## config.mk

```make
export PLATFORM = asap7
export DESIGN_NAME = ev_retire_stage
export DESIGN_NICKNAME = d
export VERILOG_FILES = /design/src/rtl/ev_retire_stage.sv
export SDC_FILE = /design/constraint.sdc
export NUM_CORES = 1
export LEC_CHECK = 0
export ABC_AREA = 1
export ABC_CLOCK_PERIOD_IN_PS = 950
export BUFFER_PORTS_ARGS = -buffer_cell BUFx3_ASAP7_75t_R
export CAP_MARGIN = 20
export CORE_MARGIN = 2.5
export CORE_UTILIZATION = 29
export CORNER = BC
export CTS_CLUSTER_DIAMETER = 20
export DETAILED_ROUTE_END_ITERATION = 12
export MAX_ROUTING_LAYER = M5
export PLACE_DENSITY = 0.47
export RECOVER_POWER = 25
export SYNTH_ARGS = -nofsm -noshare
export SYNTH_HDL_FRONTEND = slang
export SYNTH_SLANG_ARGS = --single-unit
```

## constraint.sdc

```tcl
# times in ps, capacitances in fF
create_clock -name clk -period 950 [get_ports clk]
set_input_delay 95 -clock clk [delete_from_list [all_inputs] [get_ports clk]]
set_output_delay 95 -clock clk [all_outputs]
set_load 3 [all_outputs]
```

## src/rtl/ev_retire_stage.sv

```systemverilog
// Retire stage: strips the just-executed instruction's bits off the front of thread.opcodes
// and hands the event downstream through a registered valid/ready port with a 2-entry skid.
module ev_retire_stage #(
    parameter int unsigned OPC_W   = 64,
    parameter int unsigned SHIFT_W = $clog2(OPC_W + 1),
    parameter int unsigned COUNT_W = 32,
    parameter int unsigned EV_W    = 160,
    parameter int unsigned OPC_LSB = 0
) (
    input  logic               clk,
    input  logic               rst,
    input  logic               in_valid,
    output logic               in_ready,
    input  logic [EV_W-1:0]    in_ev,
    input  logic [SHIFT_W-1:0] in_shift,
    output logic               out_valid,
    input  logic               out_ready,
    output logic [EV_W-1:0]    out_ev,
    output logic               out_done,
    output logic [COUNT_W-1:0] retired_count,
    output logic               shift_err
);

    logic [EV_W-1:0]    m_ev_q, m_ev_d, s_ev_q, s_ev_d;
    logic               m_done_q, m_done_d, s_done_q, s_done_d;
    logic               m_valid_q, m_valid_d, s_valid_q, s_valid_d;
    logic               in_ready_q, in_ready_d;
    logic [COUNT_W-1:0] count_q, count_d;
    logic               err_q, err_d;

    logic               acc, drn, over;
    logic [SHIFT_W-1:0] s_sat;
    logic [OPC_W-1:0]   opc_old, opc_new;
    logic [EV_W-1:0]    x_ev;
    logic               x_done;

    // Opcode index 0 is the field MSB, so retiring bits is a left shift of the field.
    always_comb begin
        over    = in_shift > SHIFT_W'(OPC_W);
        s_sat   = over ? SHIFT_W'(OPC_W) : in_shift;
        opc_old = in_ev[OPC_LSB +: OPC_W];
        opc_new = (s_sat >= SHIFT_W'(OPC_W)) ? '0 : (opc_old << s_sat);
        x_ev    = in_ev;
        x_ev[OPC_LSB +: OPC_W] = opc_new;
        x_done  = (opc_new == '0);
    end

    always_comb begin
        acc       = in_valid & in_ready_q;
        drn       = m_valid_q & out_ready;
        m_ev_d    = m_ev_q;
        m_done_d  = m_done_q;
        m_valid_d = m_valid_q;
        s_ev_d    = s_ev_q;
        s_done_d  = s_done_q;
        s_valid_d = s_valid_q;
        count_d   = acc ? count_q + COUNT_W'(1) : count_q;
        err_d     = err_q | (acc & over);

        if (!m_valid_q || drn) begin
            if (s_valid_q) begin
                m_ev_d    = s_ev_q;
                m_done_d  = s_done_q;
                m_valid_d = 1'b1;
                if (acc) begin
                    s_ev_d   = x_ev;
                    s_done_d = x_done;
                end else begin
                    s_valid_d = 1'b0;
                end
            end else if (acc) begin
                m_ev_d    = x_ev;
                m_done_d  = x_done;
                m_valid_d = 1'b1;
                s_valid_d = 1'b0;
            end else begin
                m_valid_d = 1'b0;
                s_valid_d = 1'b0;
            end
        end else if (acc) begin
            // M is stalled; in_ready guarantees S is free here.
            s_ev_d    = x_ev;
            s_done_d  = x_done;
            s_valid_d = 1'b1;
        end

        in_ready_d = !s_valid_d;
    end

    always_ff @(posedge clk or posedge rst) begin
        if (rst) begin
            m_ev_q     <= '0;
            m_done_q   <= 1'b0;
            m_valid_q  <= 1'b0;
            s_ev_q     <= '0;
            s_done_q   <= 1'b0;
            s_valid_q  <= 1'b0;
            in_ready_q <= 1'b0;
            count_q    <= '0;
            err_q      <= 1'b0;
        end else begin
            m_ev_q     <= m_ev_d;
            m_done_q   <= m_done_d;
            m_valid_q  <= m_valid_d;
            s_ev_q     <= s_ev_d;
            s_done_q   <= s_done_d;
            s_valid_q  <= s_valid_d;
            in_ready_q <= in_ready_d;
            count_q    <= count_d;
            err_q      <= err_d;
        end
    end

    assign in_ready      = in_ready_q;
    assign out_valid     = m_valid_q;
    assign out_ev        = m_ev_q;
    assign out_done      = m_done_q & m_valid_q;
    assign retired_count = count_q;
    assign shift_err     = err_q;

endmodule

```

# == After elaboration in Yosys (flattened, before gate mapping) ==
# Index checks and enable logic that the tools add are counted.
# classes
addsub,1
n_mul,0
div_mod_pow,0
n_lt_le_gt_ge,2
n_eq_ne,1
shifts,1
muxes,17
n_bitwise,5
n_reduce_logical,6
# op_table
operator,n
two-way mux 160 bit,5
zero test 64 bit,1
two-way mux 64 bit,1
left shift 64 x 7 -> 64 bit,1
"adder 32 x 1 -> 32 bit, second input constant",1
two-way mux 1 bit,10
">= comparator 7 bit, second input constant",1
"> comparator 7 bit, second input constant",1
two-way mux 7 bit,1
AND 1 bit,4
zero test 1 bit,2
"!= test 2 bit, second input constant",1
AND reduction 2 bit,1
nonzero test 2 bit,1
logical OR 1 bit,1
OR 1 bit,1
# word_totals
regBits,358
latchBits,0
ram_bits,0
rom_bits,0
word_cells,42
memories,0

# == Depth between registers and ports, before layout ==
# depth
word_depth,8
ltp_mapped,20

# == Least setup slack after synthesis ==
# Ideal clock, no wire load.
# synth_path
kind,input port to flip-flop
start,in in_shift[6]
end,reg m_done_q
setup_time_ps,15.0
t_arrival_ps,323.7
path_slack_ps,611.3
stages,19
path_buffers,3
path_cell_list,BUFx6f INVx4 NAND2x2 BUFx12f BUFx12f NOR2x2 OAI21x1 AOI21x1 OAI21x1 AOI21x1 NAND2x1 OAI21x1 NOR2x1 NAND2x1 NOR2x1 NAND2x1 NOR2x1 AOI21x1 OAI21x1
# synth_between
elab_chain_cells,7
elab_cells_between_ends,8
# synth_rtl
element,line_no,source
from (decl),15,"input logic [SHIFT_W-1:0] in_shift,"
> comparator 7 bit,39,over = in_shift > SHIFT_W'(OPC_W);
two-way mux 7 bit (*),40,s_sat = over ? SHIFT_W'(OPC_W) : in_shift;
left shift 64 x 7 -> 64 bit or >= comparator 7 bit (tied branches),42,opc_new = (s_sat >= SHIFT_W'(OPC_W)) ? '0 : (opc_old << s_sat);
two-way mux 64 bit (*),42,
zero test 64 bit (*),45,x_done = (opc_new == '0);
two-way mux 1 bit (*),71,end else if (acc) begin
two-way mux 1 bit (*),61,if (s_valid_q) begin
to (signal assigned),103,m_done_q <= m_done_d;
to (decl),25,"logic m_done_q, m_done_d, s_done_q, s_done_d;"
# Mark *: on every way between the ends. The rest lies on a longest branch, timed or not. The select of a mux whose other input is x is not followed.
# A chain may end at the register's enable or synchronous reset.

# == Worst setup path after layout ==
# Same ends and word-level chain as after synthesis.

==> flow_summary_export.csv <==
group,metric,value,unit
sta,max_slew.worst_pin.slew,371,ps
synth,ys_warn_count,1,
sta,slew_violations,107,
clock_tree,cts_hold_buffers,0,
place,hpwlAfterDp,8.02,mm
pwr,finalPower,2.97,mW
floorplan,fp.dieArea,0.00163,mm^2
setup_path,critPathTopFamily,"simple AND/OR/NAND/NOR gates",
synth,ys_top_cells_by_count,"AO21x1 (435), NOR2x1 (415), DFFASRHQNx1 (358)",
clock_tree,path_clk_slew,16,ps
place,io_buffers,366,
pwr,powerDensity,7180,mW/mm^2
sta,fin_skew,7.76,ps
floorplan,dieWidth,40.3,um
floorplan,die_y,40.3,um
clock_tree,cts_resized,0,
clock_tree,cts_buffers,20,
place,gp_congestion,0.625,
synth,yosysTopAreaCell,"DFFASRHQNx1",
detailed_routing,drtIter0Drc,441,
sta,setup-violations-final,0,
setup_path,cp_max_fo,41,
clock_tree,h-tree-depth,1,
setup_path,reg2reg_slack,531,ps
detailed_routing,num_vias,26700,
synth,synth_ff_type,"DFFASRHQNx1",
detailed_routing,drc,0,
synth,yosysSeqAreaShare,0.375,
global_routing,grt_use_total,0.0987,
synth,ys_async_sr_fraction,1.00,
detailed_routing,wl,10.6,mm
setup_path,cp.required,1003,ps
sta,finalSetupTns,0,ps
detailed_routing,wl_m2,4.75,mm
synth,synthCells,2790,
sta,finalCritPeriodShare,0.608,
setup_path,critPathCaptureType,"flip-flop",
sta,rsz0062_at_grt,"no",
worst_hold_path,hold_depth,2,
detailed_routing,wl_m4,799,um
run_status,outcome,"finished with violations",
cells_and_area,layout-drive-gt1-share,0.193,
floorplan,pin_count,367,
sta,clock.fmax,1.73,GHz
detailed_routing,vias_per_cell,7.21,
setup_path,worstPathCellList,"BUFx3 -> INVx4 -> NAND2x2 -> BUFx3 -> NOR2x1 -> OAI21x1 -> AOI21x1 -> OAI21x1 -> AOI21x1 -> OAI21x1 -> NAND2x1 -> NOR2x1 -> NAND2x1 -> NOR2x1 -> NAND2x1 -> NOR2x1 -> AOI21x1 -> OAI21x1",
cells_and_area,n_antenna_cell,0,
detailed_routing,wl_per_cell,2.87,um
setup_path,slowest_stage,"NAND2x2",
floorplan,coreArea,0.00124,mm^2
cells_and_area,area_growth_syn_to_layout,14.3,%
detailed_routing,ant_nets,0,
synth,synth_seq_cells,358,
cells_and_area,fill_cells,6187,
synth,synth_area_leaders,"DFFASRHQNx1 (38%), AO21x1 (11%), NOR2x1 (10%)",
setup_path,cp_data_arrival_time,630,ps
setup_path,crit_buf_inv,3,
cells_and_area,final_nets,3537,
global_routing,grt_pass1_vias,22900,
clock_tree,clock-sinks,358,
clock_tree,clk_latency,70,ps
synth,ys_types,37,
sta,fin_crit,577,ps
pwr,peakVddDrop,2.30,mV
global_routing,grt-ovfl-total,0,
sta,hold_viol,0,
sta,relSlewSlack,-0.161,
setup_path,cp-start-kind,"input port",
clock_tree,cts.path.max_buffers,3,
floorplan,rows,130,
worst_hold_path,holdPathEnd,"s_ev_q[111]$_DFFE_PP0P_",
setup_path,rr_startpoint,"s_valid_q$_DFF_PP0_",
clock_tree,cts_setup_buffers,0,
clock_tree,cts_tree,"built",
clock_tree,cts_root_buf,"BUFx8",
job,max_cap_viol_count,1,
detailed_routing,first_pass_iters,4,
detailed_routing,wl_m3,4.73,mm
setup_path,r2r-end,"s_ev_q[94]$_DFFE_PP0P_",
run_status,violations,"max-capacitance violations, max-slew violations",
global_routing,grt_max_degree,134,
setup_path,critPathKind,"in -> reg",
synth,yosysMostFrequentCell,"AO21x1",
setup_path,reg2regPathDepth,6,
setup_path,slowest_delay,118,ps
synth,syn_area,362,um^2
synth,synth_top_area_frac,0.375,
floorplan,start_util,0.292,
synth,synth.avg_cell_area,0.130,um^2
pwr,power.leakage,202,nW
worst_hold_path,hp-class,"in -> reg",
worst_hold_path,hp-start,"in_ev[111]",
global_routing,grt_pass1_wl,15.3,mm
## worst max-delay path by stage
| stage | from | to | cells after the start |
|---|---|---|---|
| floorplan | rst | in_ready$_DFF_PP0_ | 1 |
| global placement | in_shift[6] | s_done_q$_DFFE_PP0P_ | 17 |
| detailed placement | in_shift[6] | m_done_q$_DFFE_PP0P_ | 16 |
| CTS | in_shift[6] | m_done_q$_DFFE_PP0P_ | 16 |
| global route | in_shift[6] | m_done_q$_DFFE_PP0P_ | 17 |
| finish | in_shift[6] | m_done_q$_DFFE_PP0P_ | 18 |
## cell type report
type,instances,area [um^2],area share
timing repair buffer,397,35.8,0.0864
tap,326,9.51,0.0230
clock inverter,6,0.467,0.00113
clock buffer,28,7.49,0.0181
multi-input combinational,1963,197,0.477
inverter,268,11.9,0.0287
sequential,358,136,0.328
tie,358,15.7,0.0379
## layout by cell type (no fill, tap or decap), drive strengths merged, types with 12 or more instances in the layout
master     instances
AO21             435
INV              274
OAI21            287
XOR2              27
DFFASRHQN        358
AND3              44
BUF              425
NOR2             424
OR2               12
NAND2            208
AND2             141
OAI22             50
AOI21            271
TIEHI            358
NAND3             29
## power by group
group,leakage [nW],total [mW],internal [mW],switching (mW)
sequential,39.9,1.00,0.853,0.148
clock,7.73,0.429,0.224,0.205
combinational,154,1.54,0.698,0.844
## metrics by stage
stage	instance area (um^2)	hold WS (ps)	instances	setup WS, ps	util
6_report	414	34.1	3704	373	0.334
5_1_grt	414	29.0	3704	357	0.334
4_1_cts	414	22.4	3703	381	0.334
3_5_place_dp	406	38.9	3669	306	0.328
3_3_place_gp	405	38.4	3666	311	0.327
2_1_floorplan	377	36.9	3147	169	-
## cell families (layout without fill, tap and decap cells)
family	after synthesis	in the layout	share of synthesized area
XOR/XNOR	27	27	0.0120
AND/OR/NAND/NOR	872	872	0.220
AO/OA/AOI/OAI	1064	1064	0.312
other	1	358	0.000121
flip-flops	358	358	0.375
buffers and inverters	468	699	0.0804
## registers in the layout (all words and copies together) (netlist names)
register	cells
out_ev	160
s_ev_q	160
retired_count	32
in_ready	1
m_done_q	1
out_valid	1
s_done_q	1
s_valid_q	1
shift_err	1
## metal layers
layer	part of all wire	up-vias	global-route usage
M4	0.075	210	0.0203
M5	0.033	0	0.0148
M1	-	9935	-
M3	0.45	1121	0.142
M6	0	0	-
M2	0.45	15400	0.194
M7	0	-	-
No activity file was read; power rests on OpenSTA's default activity.
